**src/rtl/bp_be_pkg.sv**
```systemverilog
// Shared types for the dual-issue scheduler: configuration selector,
// issue packet layout and scheduler state encoding.
package bp_be_pkg;

   typedef enum logic [0:0] {e_bp_default_cfg} bp_params_e;

   localparam int reg_addr_width_gp = 5;

   typedef struct packed {
      logic [reg_addr_width_gp-1:0] rd;
      logic [reg_addr_width_gp-1:0] rs1;
      logic [reg_addr_width_gp-1:0] rs2;
      logic                         rd_w_v;
      logic                         mem_v;
      logic                         long_v;
   } issue_pkt_s;

   typedef enum logic [0:0] {e_pair, e_split} bp_be_di_sched_state_e;

   // Register address width for a given configuration
   function automatic int bp_reg_addr_width(bp_params_e cfg);
      case (cfg)
         e_bp_default_cfg: return reg_addr_width_gp;
         default:          return reg_addr_width_gp;
      endcase
   endfunction

endpackage

```
**src/rtl/bp_be_di_hazard_mask.sv**
```systemverilog
// Per-slot hazard generation: masks scoreboard matches against x0 and
// non-writing destinations; slot 1 also sees structural conflicts with slot 0.
module bp_be_di_hazard_mask
   import bp_be_pkg::*;
#(
   parameter int slot_p = 0
) (
   input  issue_pkt_s  pkt_i,
   input  issue_pkt_s  pkt0_i,
   input  logic [1:0]  rs_match_i,
   input  logic        rd_match_i,
   output logic        hz_o
);

   logic w_rs1_hz, w_rs2_hz, w_rd_hz, w_struct_hz;

   // Ignore reads of x0 and writes that never land in the register file
   always_comb begin
      w_rs1_hz    = rs_match_i[0] & (pkt_i.rs1 != '0);
      w_rs2_hz    = rs_match_i[1] & (pkt_i.rs2 != '0);
      w_rd_hz     = rd_match_i & pkt_i.rd_w_v & (pkt_i.rd != '0);
      w_struct_hz = (pkt_i.mem_v & pkt0_i.mem_v) | (pkt_i.long_v & pkt0_i.long_v);
      hz_o        = w_rs1_hz | w_rs2_hz | w_rd_hz | ((slot_p == 1) ? w_struct_hz : 1'b0);
   end

endmodule

```
**src/rtl/bp_be_di_issue_scheduler.sv**
```systemverilog
// Dual-issue scheduler: dispatches an instruction pair, splitting it through
// a one-entry hold register when slot 1 is hazarded.
// Optional: define BP_BE_DI_SPLIT_CNT_EN to add split_cnt_o, a count of
// pair-to-split transitions.
module bp_be_di_issue_scheduler
   import bp_be_pkg::*;
#(
   parameter bp_params_e bp_params_p = e_bp_default_cfg,
   localparam int reg_addr_width_lp = bp_reg_addr_width(bp_params_p)
) (
   input  logic                                clk_i,
   input  logic                                reset_i,
   input  logic [1:0]                          issue_v_i,
   input  issue_pkt_s [1:0]                    issue_pkt_i,
   output logic                                issue_ready_o,
   input  logic                                flush_i,
   input  logic                                dispatch_ready_i,
   output logic [1:0]                          dispatch_v_o,
   output issue_pkt_s [1:0]                    dispatch_pkt_o,
   output logic [1:0][reg_addr_width_lp-1:0]   sb_rs_o1,
   output logic [1:0][reg_addr_width_lp-1:0]   sb_rs_o2,
   output logic [reg_addr_width_lp-1:0]        sb_rd_o1,
   output logic [reg_addr_width_lp-1:0]        sb_rd_o2,
   input  logic [1:0]                          sb_rs_match_i1,
   input  logic [1:0]                          sb_rs_match_i2,
   input  logic                                sb_rd_match_i1,
   input  logic                                sb_rd_match_i2,
   output logic                                score_v_o,
   output logic                                score_v_o2,
   output logic [reg_addr_width_lp-1:0]        score_rd_o,
   output logic [reg_addr_width_lp-1:0]        score_rd_o2
`ifdef BP_BE_DI_SPLIT_CNT_EN
   ,output logic [31:0]                        split_cnt_o
`endif
);

   bp_be_di_sched_state_e r_state;
   issue_pkt_s            r_hold;
   logic                  r_hold_v;

   logic       w_split, w_v0, w_go, w_hz0, w_hz1, w_d0, w_d1, w_latch;
   issue_pkt_s w_pkt0, w_pkt1;

   // Slot 0 is the held instruction while split, otherwise the incoming oldest
   always_comb begin
      w_split = (r_state == e_split);
      w_pkt0  = w_split ? r_hold : issue_pkt_i[0];
      w_pkt1  = issue_pkt_i[1];
      w_v0    = w_split ? r_hold_v : issue_v_i[0];
   end

   bp_be_di_hazard_mask #(.slot_p(0)) u_hz0 (
      .pkt_i      (w_pkt0),
      .pkt0_i     (w_pkt0),
      .rs_match_i (sb_rs_match_i1),
      .rd_match_i (sb_rd_match_i1),
      .hz_o       (w_hz0)
   );

   bp_be_di_hazard_mask #(.slot_p(1)) u_hz1 (
      .pkt_i      (w_pkt1),
      .pkt0_i     (w_pkt0),
      .rs_match_i (sb_rs_match_i2),
      .rd_match_i (sb_rd_match_i2),
      .hz_o       (w_hz1)
   );

   // Dispatch decision; slot 1 only ever goes alongside slot 0 from a fresh pair
   always_comb begin
      w_go    = dispatch_ready_i & ~flush_i & ~reset_i;
      w_d0    = w_go & w_v0 & ~w_hz0;
      w_d1    = w_d0 & ~w_split & issue_v_i[1] & ~w_hz1;
      w_latch = w_d0 & ~w_split & issue_v_i[1] & w_hz1;

      issue_ready_o  = ~reset_i & (flush_i | (w_d0 & ~w_split));
      dispatch_v_o   = {w_d1, w_d0};
      dispatch_pkt_o = {w_pkt1, w_pkt0};

      sb_rs_o1 = {w_pkt0.rs2, w_pkt0.rs1};
      sb_rs_o2 = {w_pkt1.rs2, w_pkt1.rs1};
      sb_rd_o1 = w_pkt0.rd;
      sb_rd_o2 = w_pkt1.rd;

      score_v_o   = w_d0 & w_pkt0.rd_w_v & (w_pkt0.rd != '0) & w_pkt0.long_v;
      score_v_o2  = w_d1 & w_pkt1.rd_w_v & (w_pkt1.rd != '0) & w_pkt1.long_v;
      score_rd_o  = w_pkt0.rd;
      score_rd_o2 = w_pkt1.rd;
   end

   // Pair/split state and the hold register; flush and reset drop the held entry
   always_ff @(posedge clk_i) begin
      if (reset_i || flush_i) begin
         r_state  <= e_pair;
         r_hold_v <= 1'b0;
         if (reset_i) r_hold <= '0;
      end else if (w_latch) begin
         r_state  <= e_split;
         r_hold   <= w_pkt1;
         r_hold_v <= 1'b1;
      end else if (w_split && w_d0) begin
         r_state  <= e_pair;
         r_hold_v <= 1'b0;
      end
   end

`ifdef BP_BE_DI_SPLIT_CNT_EN
   // Count pair-to-split transitions; a latch never happens under flush
   always_ff @(posedge clk_i) begin
      if (reset_i)      split_cnt_o <= '0;
      else if (w_latch) split_cnt_o <= split_cnt_o + 32'd1;
   end
`endif

endmodule

```
**config.mk**
```make
export PLATFORM = asap7
export DESIGN_NAME = bp_be_di_issue_scheduler
export DESIGN_NICKNAME = d
export VERILOG_FILES = /design/src/rtl/bp_be_pkg.sv /design/src/rtl/bp_be_di_hazard_mask.sv /design/src/rtl/bp_be_di_issue_scheduler.sv
export SDC_FILE = /design/constraint.sdc
export NUM_CORES = 1
export LEC_CHECK = 0
export BUFFER_PORTS_ARGS = -buffer_cell BUFx3_ASAP7_75t_R
export CAP_MARGIN = 15
export CORE_ASPECT_RATIO = 1.25
export CORE_MARGIN = 3
export CORE_UTILIZATION = 43
export CORNER = TC
export DETAILED_ROUTE_END_ITERATION = 16
export PLACE_DENSITY = 0.83
export SLEW_MARGIN = 20
export SYNTH_ARGS = -nofsm -noshare
export SYNTH_HDL_FRONTEND = slang
export SYNTH_HIERARCHICAL = 1
export SYNTH_MINIMUM_KEEP_SIZE = 0
export SYNTH_SLANG_ARGS = --single-unit
```
**constraint.sdc**
```tcl
# times in ps, capacitances in fF
create_clock -name clk_i -period 590 [get_ports clk_i]
set_input_delay 118 -clock clk_i [delete_from_list [all_inputs] [get_ports clk_i]]
set_output_delay 118 -clock clk_i [all_outputs]
set_load 10 [all_outputs]
```
After elaboration in Yosys (flattened, before gate mapping)
Cells that the tools add are included.
- equality and inequality tests: 1
- multiplexer cells: 7
- bitwise operators: 37
- reduce and logical (&&, ||, !) cells: 11
- operator list (operator ; count):
    $mux W18 ; 4
    $reduce_bool A5 Y1 ; 6
    $and A1 B1 Y1 ; 25
    $or A1 B1 Y1 ; 7
    $not A1 Y1 ; 5
    $reduce_bool A2 Y1 ; 2
    $mux W1 ; 3
    $ne A2 B2 Y1 const B ; 1
    $reduce_and A2 Y1 ; 1
    $logic_and A1 B1 Y1 ; 1
    $logic_or A1 B1 Y1 ; 1
- register bits after elaboration: 19

Depth between registers and ports, before layout
Gate-level depths: netlist (run 1).
- depth in word-level cells: 13
- mapped depth: 12
- mapped depth without buffers: 8

Cells and area by module
The synthesis (run 1) kept the hierarchy.
- modules (own cells, without submodules) (module ; times used ; cells an instance ; area an instance (µm²) ; sequential area each (µm²)):
    bp_be_di_issue_scheduler ; 1 ; 187 ; 20.704 ; 5.540
    bp_be_di_hazard_mask (u_hz1) ; 1 ; 6 ; 0.773 ; 0.000
    bp_be_di_hazard_mask (u_hz0) ; 1 ; 5 ; 0.612 ; 0.000

Least setup slack after synthesis (run 1)
Ideal clock, no wire load.
- path type: reg-to-output
- start point: register r_hold_v
- end point: output score_v_o2
- data arrival time: 470.5 ps
- data required time: 472.0 ps
- setup slack: 1.5 ps
- cell stages (with the launch flop): 11
- buffers on the path: 2
- cells stage by stage: DFFHQNx1 -> BUFx4f -> BUFx2 -> NOR2x1 -> AO21x1 -> OR5x1 -> AO222x2 -> INVx1 -> AND5x1 -> AND3x1 -> AND4x1
- RTL lines (item ; line ; text):
    start, declared ; bp_be_di_issue_scheduler.sv:39 ; logic r_hold_v;
    start signal, assigned ; bp_be_di_issue_scheduler.sv:94 ; r_hold_v <= 1'b0;
    start signal, assigned ; bp_be_di_issue_scheduler.sv:99 ; r_hold_v <= 1'b1;
    start signal, assigned ; bp_be_di_issue_scheduler.sv:102 ; r_hold_v <= 1'b0;
    end, declared ; bp_be_di_issue_scheduler.sv:29 ; output logic score_v_o2,

Worst setup path in the final report (run 1)
- start point: register r_hold_v
- end point: output score_v_o2
- word-level cells in the longest chain between the ends: 13
- RTL lines (item ; line ; text):
    $mux W18 * ; -- ;
    $reduce_bool A5 Y1 (on tied branches) ; -- ;
    $and A1 B1 Y1 (on tied branches) ; -- ;
    $or A1 B1 Y1 ; -- ;
    $or A1 B1 Y1 * ; -- ;
    named net w_hz0 ; bp_be_di_issue_scheduler.sv:41 ; logic w_split, w_v0, w_go, w_hz0, w_hz1, w_d0, w_d1, w_latch;
    $not A1 Y1 * ; -- ;
    $and A1 B1 Y1 * ; bp_be_di_issue_scheduler.sv:71 ; w_d0 = w_go & w_v0 & ~w_hz0;
    $and A1 B1 Y1 * (3 in a row) ; bp_be_di_issue_scheduler.sv:72 ; w_d1 = w_d0 & ~w_split & issue_v_i[1] & ~w_hz1;
    $and A1 B1 Y1 * (3 in a row) ; bp_be_di_issue_scheduler.sv:85 ; score_v_o2 = w_d1 & w_pkt1.rd_w_v & (w_pkt1.rd != '0) & w_pkt1.long_v;
Mark *: on every way through the listed nets, which the timed path passes. The rest lies on a longest branch.

==> flow_metrics.tcl, run 1 <==
set metrics [dict create \
    status "completed" \
    cts_max_level 1 \
    ff2ff_setup_slack_ps 153 \
    final_core_util 0.614 \
    intPower_mw 0.0654 \
    p_seq_frac 0.326 \
    peakVddDrop_v 0.000853 \
    switchingPower_mw 0.0538 \
    drv_cap 0 \
    grt_use_total 0.0537 \
    finalPower_mw 0.119 \
    initial_utilization 0.459 \
    avgSynthCellArea_um2 0.112 \
    maxSlewViolCount 0 \
    seq_area_frac_synth 0.251 \
    cp_data_arrival_time_ps 449 \
    cts.sinks 19 \
    vias_per_cell 5.97 \
    top_layer "M5" \
    crit_required_ps 472 \
    path_common_cell "BUFx3" \
    dr.pass1.iters 2 \
    synth_top_cell_by_area "DFFHQNx1" \
    critPathSlowestCell "DFFHQNx1" \
    period_minus_slack_ps 567 \
    hold_viol_final 0 \
    reg2reg_to "r_hold[10]$_SDFFCE_PP0P_" \
    layout-drive-gt1-share 0.626 \
    mostFrequentLayoutCells "BUFx3 (130), OA21x2 (21), AO21x1 (19), OAI21x1 (19), DFFHQNx1 (19)" \
    synth_area_um2 22.1 \
    routed_wl_um 797 \
    p_sw_frac 0.451 \
    clk_latency_ps 45 \
    placed_cell_area_um2 29.3 \
    finalClockSkew_ps 3.73 \
    cts_buffer_depth 2 \
    r2r_cells 8 \
    grt_overflow 0 \
    diodes 0 \
    cts_tree "done" \
    crit_family "simple AND/OR/NAND/NOR gates" \
    area_growth_syn_to_layout_pct 33.9 \
    wire_per_inst_um 2.51 \
    timing_worst_setup_path_type "flip-flop to primary output" \
    tightestPinTransition_ps 189 \
    clk_pin_slew_worst_paths_ps 32 \
    crit_buf_inv 3 \
    port_buffers 128 \
    p_per_area_nw_per_um2 4030 \
    dieArea_um2 174 \
    holdPathStages 2 \
    rsz0062_at_grt "no" \
    wl_m3_um 311 \
    clockPowerShare 0.151 \
    grt_pass1_vias 1933 \
    cp_max_fo 20 \
    grt_start_max_net_pins 38 \
    max_slew_margin 0.409 \
    r2r_start "r_hold_v$_SDFFE_PP0P_" \
    place_hpwl_um 736 \
    synth_fp_nets 246 \
    grt_pass1_wl_um 1140 \
    path_cells "BUFx3 > NOR2x1 > AO21x1 > OR5x1 > AO222x2 > INVx1 > AND5x1 > AND3x1 > AND4x1 > BUFx3" \
    cts_setup_buffers 0 \
    worst_hold_path.endpoint "r_hold[2]$_SDFFCE_PP0P_" \
    die_h_um 14.0 \
    synth-seq-cells 19 \
    vias 1897 \
    synthTopCellsByArea "DFFHQNx1 (25%), BUFx2 (21%), OAI21x1 (10%)" \
    yosys_warnings 34 \
    syn-instance-count 198 \
    numCtsBuffers 3 \
    final_cell_area_um2 29.6 \
    min_from "r_hold[2]$_SDFFCE_PP0P_" \
    num_rows 28 \
    cp-end-kind "primary output" \
    die_x_um 12.4 \
    critPathLaunchType "flip-flop" \
    post_cts_resized 0 \
    fin_crit_sh 0.961 \
    setup_violations 0 \
    wl_m2_um 190 \
    final.setup.tns_ps 0 \
    worst_path_largest_cell_delay_ps 59 \
    synth.distinct_cells 23 \
    nets 311 \
    synth_top_cell_area_share 0.251 \
    hold_path.class "flip-flop to flip-flop" \
    wl_m4_um 144 \
    ios 129 \
    cts_hold_buf 0 \
    drtAntennaViolNets 0 \
    fp.coreArea_um2 48.2 \
    drtIter0Drc 41 \
    final_common_cell "BUFx3" \
    clockRootBuffer "BUFx2" \
    drc_errors 0 \
    gp_congestion 0.488 \
    p_leak_nw 29.0 \
    fmax_mhz 1760 \
    pwr-share-comb 0.522 \
]
## layout make-up
| class | count | area (um2) |
|---|---|---|
| clock buffer | 4 | 0.292 |
| fill | 288 | 18.6 |
| inverter | 6 | 0.262 |
| multi-input combinational | 103 | 10.5 |
| sequential | 19 | 5.54 |
| tap | 56 | 1.63 |
| timing repair buffer | 130 | 11.4 |
## worst min-delay path, delay by kind of cell, from the launching register on
kind               cells  cell delay, ps
AOI/OAI and AO/OA      2              27
DFF                    1              58
## logic make-up after synthesis
| kind of cell | count (synthesis) | share of synthesized area |
|---|---|---|
| buffers and inverters | 76 | 0.275 |
| AO/OA/AOI/OAI | 64 | 0.306 |
| AND/OR/NAND/NOR | 39 | 0.168 |
| flip-flops | 19 | 0.251 |
## worst max-delay path by stage
stage	slack, ps	to	from	cells after the start
after global placement	64	score_v_o2	issue_pkt_i[14]	9
after detailed placement	61	score_v_o2	issue_pkt_i[13]	9
final	23	score_v_o2	r_hold_v$_SDFFE_PP0P_	10
after global routing	6	score_v_o2	r_hold_v$_SDFFE_PP0P_	10
after CTS	20	score_v_o2	r_hold_v$_SDFFE_PP0P_	10
after floorplan	2	score_v_o2	r_hold_v$_SDFFE_PP0P_	10
## cell usage after synthesis
library cell,count
AND2x2,3
AND3x1,2
AND4x1,1
AND5x1,1
AO21x1,19
AO221x2,1
AO222x2,2
AO32x1,1
BUFx12f,2
BUFx2,63
BUFx4f,1
BUFx6f,4
DFFHQNx1,19
INVx1,6
NAND2x1,3
NOR2x1,18
OA211x2,1
OA21x2,21
OAI21x1,19
OR2x2,1
OR3x1,2
OR5x1,7
OR5x2,1
## power by group through the flow
| stage | Sequential (mW) | Combinational, mW | Clock, mW |
|---|---|---|---|
| after floorplan | 0.0406 | 0.0459 | 0 |
| after global placement | 0.0406 | 0.0628 | 0 |
| after detailed placement | 0.0406 | 0.0630 | 0 |
| after CTS | 0.0389 | 0.0631 | 0.0183 |
| after global routing | 0.0389 | 0.0641 | 0.0195 |
| final | 0.0389 | 0.0622 | 0.0180 |
## stage by stage
step | hold WS, ps | instances | setup WS, ps
after global routing | 68.6 | 318 | 6.25
after global placement | 67.5 | 314 | 63.9
after floorplan | 64.8 | 198 | 1.55
after detailed placement | 67.6 | 314 | 61.4
final | 65.7 | 318 | 23.1
after CTS | 66.3 | 318 | 19.9
## flip-flops by register name, summed over array words and instances, names as in the netlist
signal	cells
r_hold	18
r_hold_v	1
## metal layers
layer,vias up,track usage
M7,-,0
M5,0,0.0561
M3,152,0.0933
M2,908,0.0727
M4,84,0.0489
M6,0,0
M1,753,-
Note: power is estimated with default switching activity, not from simulation.
==> run 2: changes to the inputs <==
--- a/config.mk
+++ b/config.mk
@@ -12,7 +12,9 @@
 export CORE_UTILIZATION = 43
 export CORNER = TC
 export DETAILED_ROUTE_END_ITERATION = 16
-export PLACE_DENSITY = 0.83
+export PLACE_DENSITY = 0.81
+export RECOVER_POWER = 25
+export REMOVE_ABC_BUFFERS = 1
 export SLEW_MARGIN = 20
 export SYNTH_ARGS = -nofsm -noshare
 export SYNTH_HDL_FRONTEND = slang
==> run 2 against run 1 <==
  * Final cell count did not move
  * Flip-flop and latch count did not move
  * Total power rose by 5.0%
  * Critical path depth did not move
  * Sequential power barely moved
  * Non-clock buffer count did not move
  * Core utilization fell by 0.33 points
  * Largest power group unchanged
==> flow_metrics.tcl, run 2 (synthesis gave the netlist of run 1 again) <==
set metrics [dict create \
    whs_ps 65.6 \
    grt-busiest-layer "M3" \
    grt_use_total 0.0553 \
    vias 1937 \
    final_common_cell "BUFx3" \
    grt_start_max_net_pins 38 \
    cts_setup_buffers 0 \
    p_per_area_nw_per_um2 4260 \
    gp_congestion 0.533 \
    num_rows 28 \
    path_cells "BUFx6f > NOR2x1 > AO21x1 > OR5x1 > AO222x2 > INVx1 > AND5x1 > AND3x1 > AND4x1 > BUFx3" \
    vias_per_cell 6.09 \
    clk_latency_ps 48 \
    clk_pin_slew_worst_paths_ps 38 \
    critPathLaunchType "flip-flop" \
    fin_crit_sh 0.971 \
    finalClockSkew_ps 5.79 \
    wire_per_inst_um 2.54 \
    hold_path.class "flip-flop to flip-flop" \
    numCtsBuffers 3 \
    finalPower_mw 0.125 \
    dieArea_um2 174 \
    cp_max_fo 31 \
    tightestPinTransition_ps 190 \
    crit_required_ps 472 \
    grt_overflow 0 \
    area_growth_syn_to_layout_pct 33.1 \
    fmax_mhz 1750 \
    final_core_util 0.610 \
    cts_max_level 1 \
    post_cts_resized 0 \
    period_minus_slack_ps 573 \
    largestRegisters "r_hold: 18 flops, r_hold_v: 1 flops" \
    grt_use_m4 0.0684 \
    die_h_um 14.0 \
    drv_cap 0 \
    layout-drive-gt1-share 0.626 \
    fp.coreArea_um2 48.2 \
    cts_buffer_depth 2 \
    nets 311 \
    status "completed" \
    setup_violations 0 \
    cp_data_arrival_time_ps 455 \
    clockRootBuffer "BUFx2" \
    routed_wl_um 809 \
    diodes 0 \
    hold_viol_final 0 \
    cp-end-kind "primary output" \
    largest_register "r_hold" \
    die_x_um 12.4 \
    rsz0062_at_grt "no" \
    cts.sinks 19 \
    drtAntennaViolNets 0 \
    maxSlewViolCount 0 \
    ios 129 \
    cts_tree "done" \
    dr.pass1.iters 2 \
    largest_reg_flops 18 \
    drc_errors 0 \
    timing_worst_setup_path_type "flip-flop to primary output" \
    peakVddDrop_v 0.000935 \
    m3_usage 0.0876 \
    max_slew_margin 0.406 \
    grt_pass1_wl_um 1170 \
    p_leak_nw 28.6 \
    mostFrequentLayoutCells "BUFx3 (105), BUFx2 (27), OA21x2 (21)" \
    cts_hold_buf 0 \
    grt_pass1_vias 1930 \
    place_hpwl_um 734 \
    initial_utilization 0.459 \
    critPathSlowestCell "DFFHQNx1" \
    grt.m2_usage 0.0764 \
    drtIter0Drc 18 \
    worst_path_largest_cell_delay_ps 64 \
    port_buffers 128 \
]
-- run 2: where the power goes --
part | total, mW | switching (mW) | internal, mW | leakage (nW)
clock | 0.0250 | 0.0126 | 0.0123 | 0.512
sequential | 0.0388 | 0.000389 | 0.0385 | 4.16
combinational | 0.0613 | 0.0423 | 0.0190 | 24.0
total | 0.125 | 0.0554 | 0.0698 | 28.6
-- run 2: worst max-delay path, delay by kind of cell (launching register included) --
family          cells  cell delay [ps]
flops               1               64
buf+inv             3               83
compound gates      2               76
simple gates        5              177
-- run 2: final cells by class --
type / count / area, um2
repair buffers: 130 / 11.1
fillers: 311 / 18.8
flip-flops and latches: 19 / 5.54
well taps: 56 / 1.63
inverters: 6 / 0.262
clock buffers: 4 / 0.423
multi-input cells: 103 / 10.5
-- run 2: stage by stage --
stage / area [um2] / setup TNS (ps) / setup WS, ps / instances
CTS: 29.8 / 0 / 18.5 / 318
detailed placement: 29.3 / 0 / 62.5 / 314
finish: 29.4 / 0 / 16.9 / 318
global placement: 29.3 / 0 / 64.2 / 314
floorplan: 16.3 / -1496 / -193 / 128
global route: 29.4 / 0 / 4.12 / 318
-- run 2: metal layers --
metal | vias to the layer above | wire (um)
M5 | 0 | 130
M3 | 172 | 291
M1 | 753 | -
M2 | 930 | 193
M4 | 82 | 194
M6 | 0 | 0
M7 | - | 0
-- run 2: final timing paths --
path	from	end	cells past startpoint	slack, ps
worst min-delay path	r_hold[7]$_SDFFCE_PP0P_	r_hold[7]$_SDFFCE_PP0P_	2	66
worst min register to register	r_hold[7]$_SDFFCE_PP0P_	r_hold[7]$_SDFFCE_PP0P_	2	66
worst max register to register	r_hold_v$_SDFFE_PP0P_	r_hold[14]$_SDFFCE_PP0P_	8	147
worst max-delay path	r_hold_v$_SDFFE_PP0P_	score_v_o2	10	17
==> run 3: changes to the inputs <==
--- a/config.mk
+++ b/config.mk
@@ -8,7 +8,7 @@
 export BUFFER_PORTS_ARGS = -buffer_cell BUFx3_ASAP7_75t_R
 export CAP_MARGIN = 15
 export CORE_ASPECT_RATIO = 1.25
-export CORE_MARGIN = 3
+export CORE_MARGIN = 0.5
 export CORE_UTILIZATION = 43
 export CORNER = TC
 export DETAILED_ROUTE_END_ITERATION = 16
==> run 3 against run 2 <==
  * Flip-flop and latch count unchanged
  * Global-route usage up 3.2 points
  * Critical endpoint unchanged
  * Combinational power down 2%
  * Die area down 62%
  * Worst setup slack worse by 2.6 ps
  * Critical path type unchanged
  * Core utilization down 1.8 points
==> flow_metrics.tcl, run 3 (synthesis gave the netlist of run 1 again) <==
set metrics [dict create \
    cts_setup_buffers 0 \
    p_sw_frac 0.454 \
    hold_viol_final 0 \
    gp_congestion 0.539 \
    wire_per_inst_um 1.50 \
    final_core_util 0.592 \
    grt_use_total 0.0871 \
    num_rows 29 \
    drtIter0Drc 22 \
    layout-drive-gt1-share 0.626 \
    vias_per_cell 6.11 \
    period_minus_slack_ps 576 \
    tightestPinTransition_ps 188 \
    setup_violations 0 \
    intPower_mw 0.0644 \
    crit_buf_inv 3 \
    fmax_mhz 1740 \
    timing_worst_setup_path_type "flip-flop to primary output" \
    largest_register "r_hold" \
    cts_hold_buf 0 \
    nets 311 \
    pwr-share-comb 0.511 \
    p_seq_frac 0.330 \
    drc_errors 0 \
    hold_path.class "flip-flop to flip-flop" \
    critPathSlowestCell "DFFHQNx1" \
    diodes 0 \
    max_slew_margin 0.413 \
    crit_family "simple AND/OR/NAND/NOR gates" \
    cts_buffer_depth 2 \
    clk_latency_ps 46 \
    ios 129 \
    grt_pass1_vias 1902 \
    fin_crit_sh 0.976 \
    worst_path_largest_cell_delay_ps 62 \
    cts_max_level 1 \
    final.setup.tns_ps 0 \
    cts_tree "done" \
    clk_pin_slew_worst_paths_ps 34 \
    cts.sinks 19 \
    numCtsBuffers 3 \
    cp_data_arrival_time_ps 458 \
    clockPowerShare 0.159 \
    p_leak_nw 28.3 \
    dieArea_um2 66.8 \
    crit_required_ps 472 \
    switchingPower_mw 0.0535 \
    largestRegisters "r_hold: 18 flops, r_hold_v: 1 flops" \
    p_per_area_nw_per_um2 4020 \
    maxSlewViolCount 0 \
    dp_cells 316 \
    die_h_um 9.01 \
    whs_ps 65.6 \
    die_x_um 7.41 \
    area_growth_syn_to_layout_pct 32.7 \
    grt_start_max_net_pins 38 \
    cp-end-kind "primary output" \
    finalClockSkew_ps 3.84 \
    final_common_cell "BUFx3" \
    clockRootBuffer "BUFx2" \
    routed_wl_um 480 \
    dr.pass1.iters 2 \
    grt_overflow 0 \
    rsz0062_at_grt "no" \
    grt_pass1_wl_um 749 \
    critPathLaunchType "flip-flop" \
    drtAntennaViolNets 0 \
    vias 1955 \
    fp.coreArea_um2 49.5 \
    port_buffers 128 \
    mostFrequentLayoutCells "BUFx3 (105), BUFx2 (28), OA21x2 (21)" \
    layout.cells.non_filler 320 \
    place_hpwl_um 407 \
    status "completed" \
    path_cells "BUFx4f > NOR2x1 > AO21x1 > OR5x1 > AO222x2 > INVx1 > AND5x1 > AND3x1 > AND4x1 > BUFx3" \
    drv_cap 0 \
    cp_max_fo 29 \
    largest_reg_flops 18 \
    initial_utilization 0.447 \
    peakVddDrop_v 0.000711 \
]
-- run 3: cell count changes in the layout (fill, tap and decap cells not counted) --
cell,before,now
BUFx10,1,0
BUFx2,27,28
BUFx4f,0,1
BUFx6f,1,0
-- run 3: timing repair --
action / CTS / global route
gates resized for setup: 0 / 2
hold endpoints to repair: 0 / 0
endpoints found under the setup margin: 0 / 1
-- run 3: stage by stage --
step           instance area, um2  power (mW)  worst slack [ps]
2_1_floorplan                16.3      0.0633              -193
3_3_place_gp                 29.3       0.102              65.6
3_5_place_dp                 29.3       0.102              64.1
4_1_cts                      29.6       0.120              6.46
5_1_grt                      29.3       0.121              1.72
6_report                     29.3       0.118              14.4
-- run 3: worst reg2reg max path, stage by stage (launching register included) --
cell	delay [ps]
DFFHQNx1	62
BUFx4f	44
NOR2x1	27
AO21x1	34
OR5x1	49
AO222x2	42
OR5x2	119
OAI21x1	33
OA21x2	26
-- run 3: metal layers --
metal | global-route usage | up-vias | routed length (um)
M7 | 0 | - | 0
M2 | 0.166 | 945 | 153
M6 | 0 | 0 | 0
M5 | 0.0565 | 0 | 58
M4 | 0.0343 | 84 | 53
M3 | 0.172 | 173 | 214
M1 | - | 753 | -
-- run 3: path summary, 6_finish.rpt --
kind         slack [ps]               startpoint                       end  cells after the start
min                  66  r_hold[2]$_SDFFCE_PP0P_   r_hold[2]$_SDFFCE_PP0P_                      2
min reg2reg          66  r_hold[2]$_SDFFCE_PP0P_   r_hold[2]$_SDFFCE_PP0P_                      2
max reg2reg         145    r_hold_v$_SDFFE_PP0P_  r_hold[14]$_SDFFCE_PP0P_                      8
max                  14    r_hold_v$_SDFFE_PP0P_                score_v_o2                     10
-- run 3: power by group through the flow --
stage | sequential (mW) | combinational [mW] | clock (mW)
2_1_floorplan | 0.0407 | 0.0226 | 0
3_3_place_gp | 0.0406 | 0.0614 | 0
3_5_place_dp | 0.0406 | 0.0615 | 0
4_1_cts | 0.0389 | 0.0616 | 0.0192
5_1_grt | 0.0389 | 0.0615 | 0.0201
6_report | 0.0389 | 0.0603 | 0.0188
-- run 3: layout make-up --
| class | instances | area [um2] |
|---|---|---|
| Fill cell | 302 | 20.2 |
| Multi-Input combinational cell | 103 | 10.5 |
| Timing Repair Buffer | 130 | 11.1 |
| Tap cell | 58 | 1.69 |
| Sequential cell | 19 | 5.54 |
| Inverter | 6 | 0.262 |
| Clock buffer | 4 | 0.292 |
